**config.mk**
```make
export PLATFORM = ihp-sg13g2
export DESIGN_NAME = alu_issue_ctrl
export DESIGN_NICKNAME = d
export VERILOG_FILES = /design/src/rtl/alu_issue_ctrl.sv
export SDC_FILE = /design/constraint.sdc
export NUM_CORES = 1
export LEC_CHECK = 0
export BUFFER_PORTS_ARGS = -buffer_cell sg13g2_buf_4
export CORE_MARGIN = 24
export CORE_UTILIZATION = 42
export DETAILED_ROUTE_END_ITERATION = 16
export HOLD_SLACK_MARGIN = 0.08
export SYNTH_ARGS = -nofsm -noshare
export SYNTH_HDL_FRONTEND = slang
export SYNTH_SLANG_ARGS = --single-unit
```
**constraint.sdc**
```tcl
create_clock -name clk -period 1.2 [get_ports clk]
set_input_delay 0.12 -clock clk [delete_from_list [all_inputs] [get_ports clk]]
set_output_delay 0.12 -clock clk [all_outputs]
set_load 0.01 [all_outputs]
```
**src/rtl/alu_issue_ctrl.sv**
```systemverilog
// Issue controller: 4x4-bit register file feeding an external ALU through IDLE/READ/EXEC/WB.
// Optional output wb_zero is built only when ALU_ISSUE_ZERO_FLAG_EN is defined.
module alu_issue_ctrl #(
    parameter logic [3:0] RESET_VAL = 4'h0
) (
    input  logic       clk,
    input  logic       rst,
    input  logic       instr_valid,
    output logic       instr_ready,
    input  logic [2:0] instr_op,
    input  logic [1:0] instr_rd,
    input  logic [1:0] instr_rs1,
    input  logic [1:0] instr_rs2,
    output logic [3:0] alu_a,
    output logic [3:0] alu_b,
    output logic [2:0] alu_op,
    input  logic [3:0] alu_result,
    output logic       wb_valid,
    output logic [1:0] wb_rd,
    output logic [3:0] wb_data,
`ifdef ALU_ISSUE_ZERO_FLAG_EN
    output logic       wb_zero,
`endif
    output logic       busy
);

    typedef enum logic [1:0] {IDLE, READ, EXEC, WB} state_t;

    state_t     state;
    state_t     state_next;
    logic       accept;
    logic [2:0] op_p0;
    logic [1:0] rd_p0;
    logic [1:0] rs1_p0;
    logic [1:0] rs2_p0;
    logic [3:0] result_p1;
    logic [3:0] rf [4];

    always_ff @(posedge clk or posedge rst) begin
        if (rst) state <= IDLE;
        else     state <= state_next;
    end

    always_comb begin
        state_next = state;
        case (state)
            IDLE:    if (instr_valid) state_next = READ;
            READ:    state_next = EXEC;
            EXEC:    state_next = WB;
            WB:      state_next = IDLE;
            default: state_next = IDLE;
        endcase
    end

    always_comb begin
        instr_ready = (state == IDLE);
        busy        = (state != IDLE);
        accept      = instr_valid && (state == IDLE);
    end

    // Instruction capture at handshake; EXEC samples the combinational ALU result.
    always_ff @(posedge clk) begin
        if (accept) begin
            op_p0  <= instr_op;
            rd_p0  <= instr_rd;
            rs1_p0 <= instr_rs1;
            rs2_p0 <= instr_rs2;
        end
        if (state == EXEC) result_p1 <= alu_result;
    end

    always_ff @(posedge clk or posedge rst) begin
        if (rst) begin
            alu_a  <= 4'h0;
            alu_b  <= 4'h0;
            alu_op <= 3'b000;
        end else if (state == READ) begin
            alu_a  <= rf[rs1_p0];
            alu_b  <= rf[rs2_p0];
            alu_op <= op_p0;
        end
    end

    // Register file commit and write-back strobe share the WB edge, so the next READ sees the new value.
    always_ff @(posedge clk or posedge rst) begin
        if (rst) begin
            for (int i = 0; i < 4; i++) rf[i] <= RESET_VAL;
        end else if (state == WB) begin
            rf[rd_p0] <= result_p1;
        end
    end

    always_ff @(posedge clk or posedge rst) begin
        if (rst) begin
            wb_valid <= 1'b0;
            wb_rd    <= 2'd0;
            wb_data  <= 4'h0;
`ifdef ALU_ISSUE_ZERO_FLAG_EN
            wb_zero  <= 1'b0;
`endif
        end else begin
            wb_valid <= (state == WB);
`ifdef ALU_ISSUE_ZERO_FLAG_EN
            wb_zero  <= (state == WB) && (result_p1 == 4'h0);
`endif
            if (state == WB) begin
                wb_rd   <= rd_p0;
                wb_data <= result_p1;
            end
        end
    end

endmodule
```
==> impl_metrics.tcl, run 1 <==
set metrics [dict create \
    worstPathCellList "or2_1, inv_1, nand2_1, buf_2, mux2_1" \
    timing.final.ws_setup_ns 0.231 \
    place.gp.congestion 0.485 \
    drt-vias-per-instance 5.63 \
    syn-cell-area_um2 3770 \
    ys.warnings.count 1 \
    routedWlPerCell_um 29.5 \
    start_util_pct 44.0 \
    drv_fanout 0 \
    report.final.slew_viol_count 0 \
    timing_worst_setup_path_type "flip-flop to flip-flop" \
    post-cts-setup-buffers 0 \
    end_kind "flip-flop" \
    firstDrtPassIters 4 \
    yosys.area.top_type_share_pct 63.7 \
    hold_class "input port to asynchronous set/reset pin" \
    synth.distinct_cells 16 \
    route.detailed.drc 0 \
    rrSetupSlack_ns 0.23 \
    die_width_um 143 \
    tns_ns 0 \
    clockBufferDepth 2 \
    area_delta_synth_final_pct 26.7 \
    r2r_start "state[0]$_DFFE_PP0P_" \
    synthFlopType "dfrbpq_1" \
    grt_overflow 0 \
    clock_sinks 49 \
    rsz0062_at_grt "false" \
    period_share_pct 80.7 \
    taps 0 \
    dieHeight_um 143 \
    max_stage_delay_ns 0.23 \
    dpl_cell_area_um2 4380 \
    p_leak_uw 0.276 \
    vias 1188 \
    yosysMostFrequentCell "dfrbpq_1" \
    drtIter0Drc 55 \
    num_rows 24 \
    fmax_ghz 1.03 \
    ys_seq_area_share_pct 63.7 \
    drtAntennaViolNets 0 \
    grt_use_total_pct 4.52 \
    status "complete, no violations" \
    finalWirelength_um 6220 \
    grt_pass1_wl_um 9710 \
    power_density_nw_per_um2 1320 \
    metal4WireLength_um 27 \
    wl_metal3_um 2960 \
    yosys-top-cells-area "dfrbpq_1 64%, mux2_1 21%, mux4_1 8.1%" \
    clock-root-buffer "buf_4" \
    cts_resized 0 \
    dieArea_um2 20400 \
    grt_antenna_before_repair 0 \
    insertion_delay_ns 0.23 \
    setup_viol 0 \
    syn_inst 128 \
    htreeDepth 3 \
    fin_nets 222 \
    max-vdd-ir-drop_v 0.00772 \
    min_period_ns 0.969 \
    final_cell_area_um2 4780 \
    numCtsBuffers 9 \
    ys_ff_latch 49 \
    drv_cap 0 \
    arrival_ns 1.09 \
    crit_fanout 7 \
    synth_top_cell_by_area "dfrbpq_1" \
    dp_slack_ns 0.237 \
    reg2reg_to "op_p0[0]$_DFFE_PP_" \
    p_total_uw 6290 \
    r2r_cells 5 \
    wirelength_metal2_um 3230 \
    numPortBuffers 35 \
    cts.clk_slew.worst_paths_ns 0.05 \
    cp_data_required_time_ns 1.32 \
    holdBufCountCts 13 \
    max_slew_margin_pct 88.3 \
    clock_skew_ns 0.00621 \
    grt_pass1_vias 1378 \
    avgSynthCellArea_um2 29.5 \
    finalHoldViolCount 0 \
    grt_max_degree 9 \
    cts_tree "built" \
    critPathLaunchType "flip-flop" \
    antenna_cells 0 \
    synth_common_cells "49 x dfrbpq_1, 44 x mux2_1, 8 x mux4_1, 5 x inv_1" \
    tightest_slew_ns 0.294 \
    core_area_um2 8580 \
    drive_above_1_share_pct 23.7 \
    dp_hpwl_um 4860 \
    finish.utilization_pct 55.7 \
    boundaryPins 36 \
    cpMaxStageDelayCell "dfrbpq_1" \
]
report_power, final:
part	switching [µW]	internal, µW	total (µW)
Clock	361	294	655
Combinational	540	1280	1820
Sequential	482	3340	3820
Total	1380	4910	6290
area by class of cell:
cell class | count | area (µm²)
repair buffers | 60 | 820
clock inverters | 7 | 38.1
tie cells | 13 | 94.3
clock buffers | 9 | 131
inverters | 5 | 27.2
flip-flops and latches | 49 | 2400
fillers | 424 | 3800
multi-input cells | 68 | 1260
worst max-delay path by stage:
stage / start / end / slack, ns / cells past startpoint
detailed placement: state[0]$_DFFE_PP0P_ / op_p0[0]$_DFFE_PP_ / 0.24 / 5
floorplan: rst / alu_a[0]$_DFFE_PP0P_ / 0.25 / 1
global placement: state[0]$_DFFE_PP0P_ / rs1_p0[0]$_DFFE_PP_ / 0.30 / 5
global route: state[0]$_DFFE_PP0P_ / op_p0[0]$_DFFE_PP_ / 0.13 / 5
finish: state[0]$_DFFE_PP0P_ / op_p0[0]$_DFFE_PP_ / 0.23 / 5
CTS: state[0]$_DFFE_PP0P_ / op_p0[0]$_DFFE_PP_ / 0.22 / 5
state kept, by name, indices dropped and copies added (netlist names):
register,count
alu_a,4
wb_valid,1
rd_p0,2
rf,16
rs2_p0,2
alu_b,4
wb_rd,2
rs1_p0,2
wb_data,4
result_p1,4
alu_op,3
state,2
op_p0,3
cells in the final DEF, fill, tap and decap left out, types with 2 or more instances in the layout:
cell type	n
nor2_1	2
nand2_1	3
buf_4	44
nor2b_1	2
mux2_1	44
buf_2	2
o21ai_1	2
dlygate4sd3_1	14
tiehi	13
mux4_1	8
inv_1	12
dfrbpq_1	49
buf_1	9
nor3_2	3
or2_1	2
critical path: cells and delay by family, from the launching register on:
family	cells	cell delay, ns
and+or+nand+nor	2	0.26
DFF	1	0.23
buffers and inverters	2	0.21
muxes	1	0.16
metal layers:
metal   GRT usage (%)  share of wire (%)  vias to the layer above
Metal4              0               0.43                        0
Metal5              0                  0                        -
Metal1              -                  -                      658
Metal2           10.8                 52                      526
Metal3           7.62                 48                        4
kinds of logic (layout without fill, tap and decap cells):
group | Yosys count | after routing | synth area share [%]
buffers and inverters | 10 | 81 | 2.60
AOI/OAI and AO/OA | 2 | 2 | 0.481
other | 1 | 13 | 0.192
muxes | 52 | 52 | 29.3
DFF | 49 | 49 | 63.7
and+or+nand+nor | 14 | 14 | 3.80
stage by stage:
step           hold slack, ns  instances
2_1_floorplan           0.228        140
3_5_place_dp            0.298        181
4_1_cts                0.0814        210
3_3_place_gp            0.280        181
6_report                0.225        211
5_1_grt                 0.231        211
Power figures use the tool's default switching activity.
==> inputs of run 2 (changes only) <==
--- a/config.mk
+++ b/config.mk
@@ -10,6 +10,7 @@
 export CORE_UTILIZATION = 42
 export DETAILED_ROUTE_END_ITERATION = 16
 export HOLD_SLACK_MARGIN = 0.08
+export PLACE_DENSITY = 0.66
 export SYNTH_ARGS = -nofsm -noshare
 export SYNTH_HDL_FRONTEND = slang
 export SYNTH_SLANG_ARGS = --single-unit
==> constraint.sdc (replaced) <==
create_clock -name clk -period 0.8 [get_ports clk]
set_input_delay 0.08 -clock clk [delete_from_list [all_inputs] [get_ports clk]]
set_output_delay 0.08 -clock clk [all_outputs]
set_load 0.01 [all_outputs]
==> run 2 against run 1 <==
Effect of this change: the flow now finishes with violations (negative setup slack); via count grew 5.1%; register-to-register slack got worse by 0.26 ns; core utilization rose by 3.7 points; first-iteration DRC count fell by 38%; flip-flop and latch count unchanged; worst hold slack lost 0.12 ns; global-route usage up 0.23 points; fmax increased by 18%; sequential power increased by 48%; setup slack worse by 0.26 ns; die area is the same; critical path type unchanged; critical endpoint is now rf[6]$_DFFE_PP0P_; largest power group unchanged.
==> impl_metrics.tcl, run 2 (same netlist as run 1, synthesis figures left out) <==
set metrics [dict create \
    arrival_ns 0.94 \
    grt_antenna_before_repair 0 \
    wirelength_metal2_um 3420 \
    final_common_cell "dfrbpq_1" \
    r2r_start "state[1]$_DFFE_PP0P_" \
    largest_register "rf" \
    grt_max_degree 9 \
    max_slew_margin_pct 91.8 \
    rrSetupSlack_ns -0.02 \
    critPathLaunchType "flip-flop" \
    report.final.slew_viol_count 0 \
    cts.clk_slew.worst_paths_ns 0.05 \
    max-vdd-ir-drop_v 0.0190 \
    p_leak_uw 0.261 \
    routedWlPerCell_um 27.3 \
    wl_metal3_um 2830 \
    route.detailed.drc 0 \
    grt_use_total_pct 4.75 \
    start_util_pct 44.0 \
    drv_cap 0 \
    dp_hpwl_um 4830 \
    grt_pass1_vias 1485 \
    insertion_delay_ns 0.24 \
    fin_nets 242 \
    clock_skew_ns 0.00419 \
    period_share_pct 103 \
    core_area_um2 8580 \
    largest_reg_flops 16 \
    metal4WireLength_um 42 \
    vias 1248 \
    drt-vias-per-instance 5.40 \
    drv_fanout 0 \
    antenna_cells 0 \
    drtAntennaViolNets 0 \
    fmax_ghz 1.21 \
    timing.final.ws_setup_ns -0.0237 \
    final_cell_mix "46 x dfrbpq_1, 45 x buf_4, 44 x mux2_1" \
    area_delta_synth_final_pct 35.1 \
    grt_pass1_wl_um 10200 \
    clock_sinks 49 \
    clock-root-buffer "buf_4" \
    setup_viol 11 \
    finalHoldViolCount 0 \
    drtIter0Drc 34 \
    drive_above_1_share_pct 29.9 \
    rsz0062_at_grt "true" \
    num_rows 24 \
    taps 0 \
    htreeDepth 3 \
    post-place-cells 198 \
    layoutNonFillerInstCount 231 \
    firstDrtPassIters 4 \
    reg2reg_to "rf[6]$_DFFE_PP0P_" \
    grt_overflow 0 \
    numCtsBuffers 9 \
    numPortBuffers 35 \
    power_density_nw_per_um2 1950 \
    violations "negative setup slack" \
    place.gp.congestion 0.516 \
    status "finished with violations" \
    tightest_slew_ns 0.205 \
    finalWirelength_um 6300 \
    dieHeight_um 143 \
    r2r_cells 4 \
    hold_class "input port to asynchronous set/reset pin" \
    cpMaxStageDelayCell "dfrbpq_2" \
    end_kind "flip-flop" \
    max_stage_delay_ns 0.22 \
    crit_fanout 5 \
    clockBufferDepth 2 \
    timing_worst_setup_path_type "flip-flop to flip-flop" \
    cp_data_required_time_ns 0.92 \
    cts_tree "built" \
    worstPathCellList "nand2_2, nor3_2, buf_8, mux2_1" \
    dp_slack_ns -0.0207 \
    die_width_um 143 \
    boundaryPins 36 \
    dieArea_um2 20400 \
    min_period_ns 0.824 \
]
run 2: cell count changes in the layout (fill, tap and decap cells not counted), sizes merged:
cell / previous run / this run
buf: 55 / 75
run 2: through the flow:
step	setup TNS (ns)	hold WS, ns	total power, µW	util (%)	instance area (µm²)
final	-0.126	0.104	9930	59.4	5090
after global routing	-1.85	0.0900	10500	59.4	5090
after CTS	-0.0222	0.102	10000	59.2	5070
after detailed placement	-0.130	0.272	8890	53.9	4620
after global placement	-0.0722	0.260	8800	53.9	4620
after floorplan	-0.193	0.188	7510	-	3880
run 2: timing repair:
action | CTS | global route
hold buffers | 14 | 0
endpoints found under the hold margin | 14 | 0
pin swaps | 4 | 2
setup buffers | 2 | 1
endpoints found under the setup margin | 26 | 43
resized for setup | 2 | 3
run 2: area by class of cell:
class	instances	area, µm²
repair buffers	80	1120
clock inverters	7	38.1
tie cells	13	94.3
inverters	5	30.8
fillers	418	3480
multi-input cells	68	1270
clock buffers	9	131
flip-flops and latches	49	2410
run 2: worst max-delay path by stage:
| stage | to | slack [ns] | from |
|---|---|---|---|
| floorplan | rf[4]$_DFFE_PP0P_ | -0.05 | state[0]$_DFFE_PP0P_ |
| global placement | rf[9]$_DFFE_PP0P_ | -0.02 | rd_p0[0]$_DFFE_PP_ |
| detailed placement | rf[13]$_DFFE_PP0P_ | -0.02 | rd_p0[0]$_DFFE_PP_ |
| CTS | instr_ready | -0.006 | state[1]$_DFFE_PP0P_ |
| global route | rf[6]$_DFFE_PP0P_ | -0.07 | state[0]$_DFFE_PP0P_ |
| finish | rf[6]$_DFFE_PP0P_ | -0.02 | state[1]$_DFFE_PP0P_ |
run 2: critical path: cells and delay by family (launching register included):
| family | cells | cell delay [ns] |
|---|---|---|
| simple gates | 2 | 0.23 |
| mux | 1 | 0.15 |
| flops | 1 | 0.22 |
| buf+inv | 1 | 0.11 |
run 2: per-layer routing:
metal | part of all wire [%] | global-route usage [%]
Metal3 | 45 | 7.45
Metal4 | 0.67 | 0
Metal2 | 54 | 12.1
Metal5 | 0 | 0
run 2: power breakdown:
group / switching, µW / internal, µW
logic: 984 / 2320
clock network: 545 / 441
registers: 626 / 5020
total: 2150 / 7780
==> inputs of run 3 (changes only) <==
--- a/config.mk
+++ b/config.mk
@@ -6,7 +6,6 @@
 export NUM_CORES = 1
 export LEC_CHECK = 0
 export BUFFER_PORTS_ARGS = -buffer_cell sg13g2_buf_4
-export CORE_MARGIN = 24
 export CORE_UTILIZATION = 42
 export DETAILED_ROUTE_END_ITERATION = 16
 export HOLD_SLACK_MARGIN = 0.08
==> run 3 against run 2 <==
Effect of this change: via count increased by 4.9%; sequential power barely moved; cell count grew 0.87%; first-iteration DRC count is 150% higher; clock power about the same; critical path depth up 1; design area is 0.21% higher; die area down 17%; combinational power rose by 5%; setup slack got worse by 0.0065 ns; highest routed layer unchanged; routed wire length up 2.2%; the run still ends with negative setup slack unresolved.
==> impl_metrics.tcl, run 3 (same netlist as run 1, synthesis figures left out) <==
set metrics [dict create \
    num_rows 24 \
    grt_pass1_wl_um 10300 \
    finalWirelength_um 6440 \
    reg2reg_to "op_p0[1]$_DFFE_PP_" \
    drive_above_1_share_pct 30.9 \
    largest_register "rf" \
    metal2_usage_pct 14.8 \
    dp_hpwl_um 4910 \
    routedWlPerCell_um 27.6 \
    place.gp.congestion 0.487 \
    timing_worst_setup_path_type "flip-flop to flip-flop" \
    finalHoldViolCount 0 \
    drtIter0Drc 84 \
    clock-root-buffer "buf_4" \
    taps 0 \
    end_kind "flip-flop" \
    drv_cap 0 \
    grt_pass1_vias 1524 \
    max_slew_margin_pct 92.2 \
    boundaryPins 36 \
    clock_sinks 49 \
    final_cell_mix "45 x dfrbpq_1, 44 x mux2_1, 43 x buf_4" \
    num-fill-cells 389 \
    fin_nets 244 \
    tns_ns -0.467 \
    max-vdd-ir-drop_v 0.0210 \
    antenna_cells 0 \
    htreeDepth 3 \
    numCtsBuffers 9 \
    multiInputGateArea_um2 1280 \
    final_cell_area_um2 5110 \
    crit_end "op_p0[1]$_DFFE_PP_" \
    critPathLaunchType "flip-flop" \
    grt.metal3_usage_pct 8.36 \
    start_util_pct 44.2 \
    timing.final.ws_setup_ns -0.0302 \
    core_area_um2 8530 \
    r2r_start "state[1]$_DFFE_PP0P_" \
    firstDrtPassIters 4 \
    cts.clk_slew.worst_paths_ns 0.05 \
    clockBufferDepth 2 \
    grt_max_degree 9 \
    period_share_pct 104 \
    r2r_cells 5 \
    hold_ws_ns 0.0930 \
    die_width_um 130 \
    drtAntennaViolNets 0 \
    rrSetupSlack_ns -0.03 \
    drv_fanout 0 \
    hold_class "input port to asynchronous set/reset pin" \
    drt-vias-per-instance 5.62 \
    dpl_cell_area_um2 4610 \
    vias 1309 \
    tightest_slew_ns 0.196 \
    crit_fanout 7 \
    violations "negative setup slack" \
    numPortBuffers 35 \
    fmax_ghz 1.20 \
    p_total_uw 10100 \
    largest_reg_flops 16 \
    status "finished with violations" \
    report.final.slew_viol_count 0 \
    top_usage_layer "Metal2" \
    rsz0062_at_grt "true" \
    dieHeight_um 130 \
    grt_antenna_before_repair 0 \
    route.detailed.drc 0 \
    clock_skew_ns 0.00736 \
    cts_tree "built" \
    setup_viol 26 \
    dieArea_um2 16800 \
    grt_overflow 0 \
    p_leak_uw 0.263 \
    arrival_ns 0.94 \
    cp_data_required_time_ns 0.91 \
    insertion_delay_ns 0.23 \
    final_common_cell "dfrbpq_1" \
    power_density_nw_per_um2 1980 \
    area_delta_synth_final_pct 35.4 \
    min_period_ns 0.830 \
    finish.utilization_pct 59.8 \
    ff_latch_area_um2 2410 \
    crit_start "state[1]$_DFFE_PP0P_" \
    grt_use_total_pct 5.59 \
    grt_util_metal4_pct 0 \
]
==> run 3: cell count changes in the layout (fill, tap and decap cells not counted) <==
cell      change
nor2b_2       +1
buf_4         -2
dfrbpq_1      -1
nor2b_1       -1
buf_1         +1
dfrbpq_2      +1
buf_2         +3
==> run 3: how the worst min path moves through the flow <==
stage | startpoint | endpoint | slack [ns] | cells after the start
CTS | rst | rf[11]$_DFFE_PP0P_ | 0.09 | 2
floorplan | instr_valid | state[0]$_DFFE_PP0P_ | 0.19 | 2
finish | rst | rf[7]$_DFFE_PP0P_ | 0.09 | 2
detailed placement | instr_valid | state[0]$_DFFE_PP0P_ | 0.27 | 3
global route | rst | rf[7]$_DFFE_PP0P_ | 0.09 | 2
global placement | instr_valid | state[0]$_DFFE_PP0P_ | 0.27 | 3
==> run 3: where the power goes <==
group	internal (µW)	switching [µW]
logic	2380	1070
registers	5020	632
clock network	441	544
==> run 3: cell type report <==
cell class                      instances  area share (%)
Tie cell                               13            1.85
Clock inverter                          7           0.746
Sequential cell                        49            47.2
Timing Repair Buffer                   82            22.1
Inverter                                5           0.604
Multi-Input combinational cell         68            25.0
Clock buffer                            9            2.56
==> run 3: worst max-delay path, cell delays in order (launching register included) <==
cell	delay, ns
dfrbpq_2	0.21
or2_1	0.13
inv_2	0.06
nand2_2	0.07
buf_8	0.10
mux2_1	0.14
==> run 3: through the flow <==
step	setup slack [ns]	cells
finish	-0.0302	233
detailed placement	-0.0313	199
floorplan	-0.0465	140
CTS	-0.0239	233
global placement	-0.0261	199
global route	-0.0835	233
==> run 3: timing repair <==
action                                 4_1_cts  5_1_grt
hold buffers                                14        0
endpoints found under the hold margin       14        0
setup endpoints to repair                   37       38
gates resized for setup                      6        5
setup buffers                                4        0
cloned                                       0        0
pin swaps                                    4        2
==> run 3: per-layer routing <==
layer   routed length (µm)  vias up
Metal1                   -      701
Metal2                3580      588
Metal3                2750       20
Metal4                 104        0
Metal5                   0        -
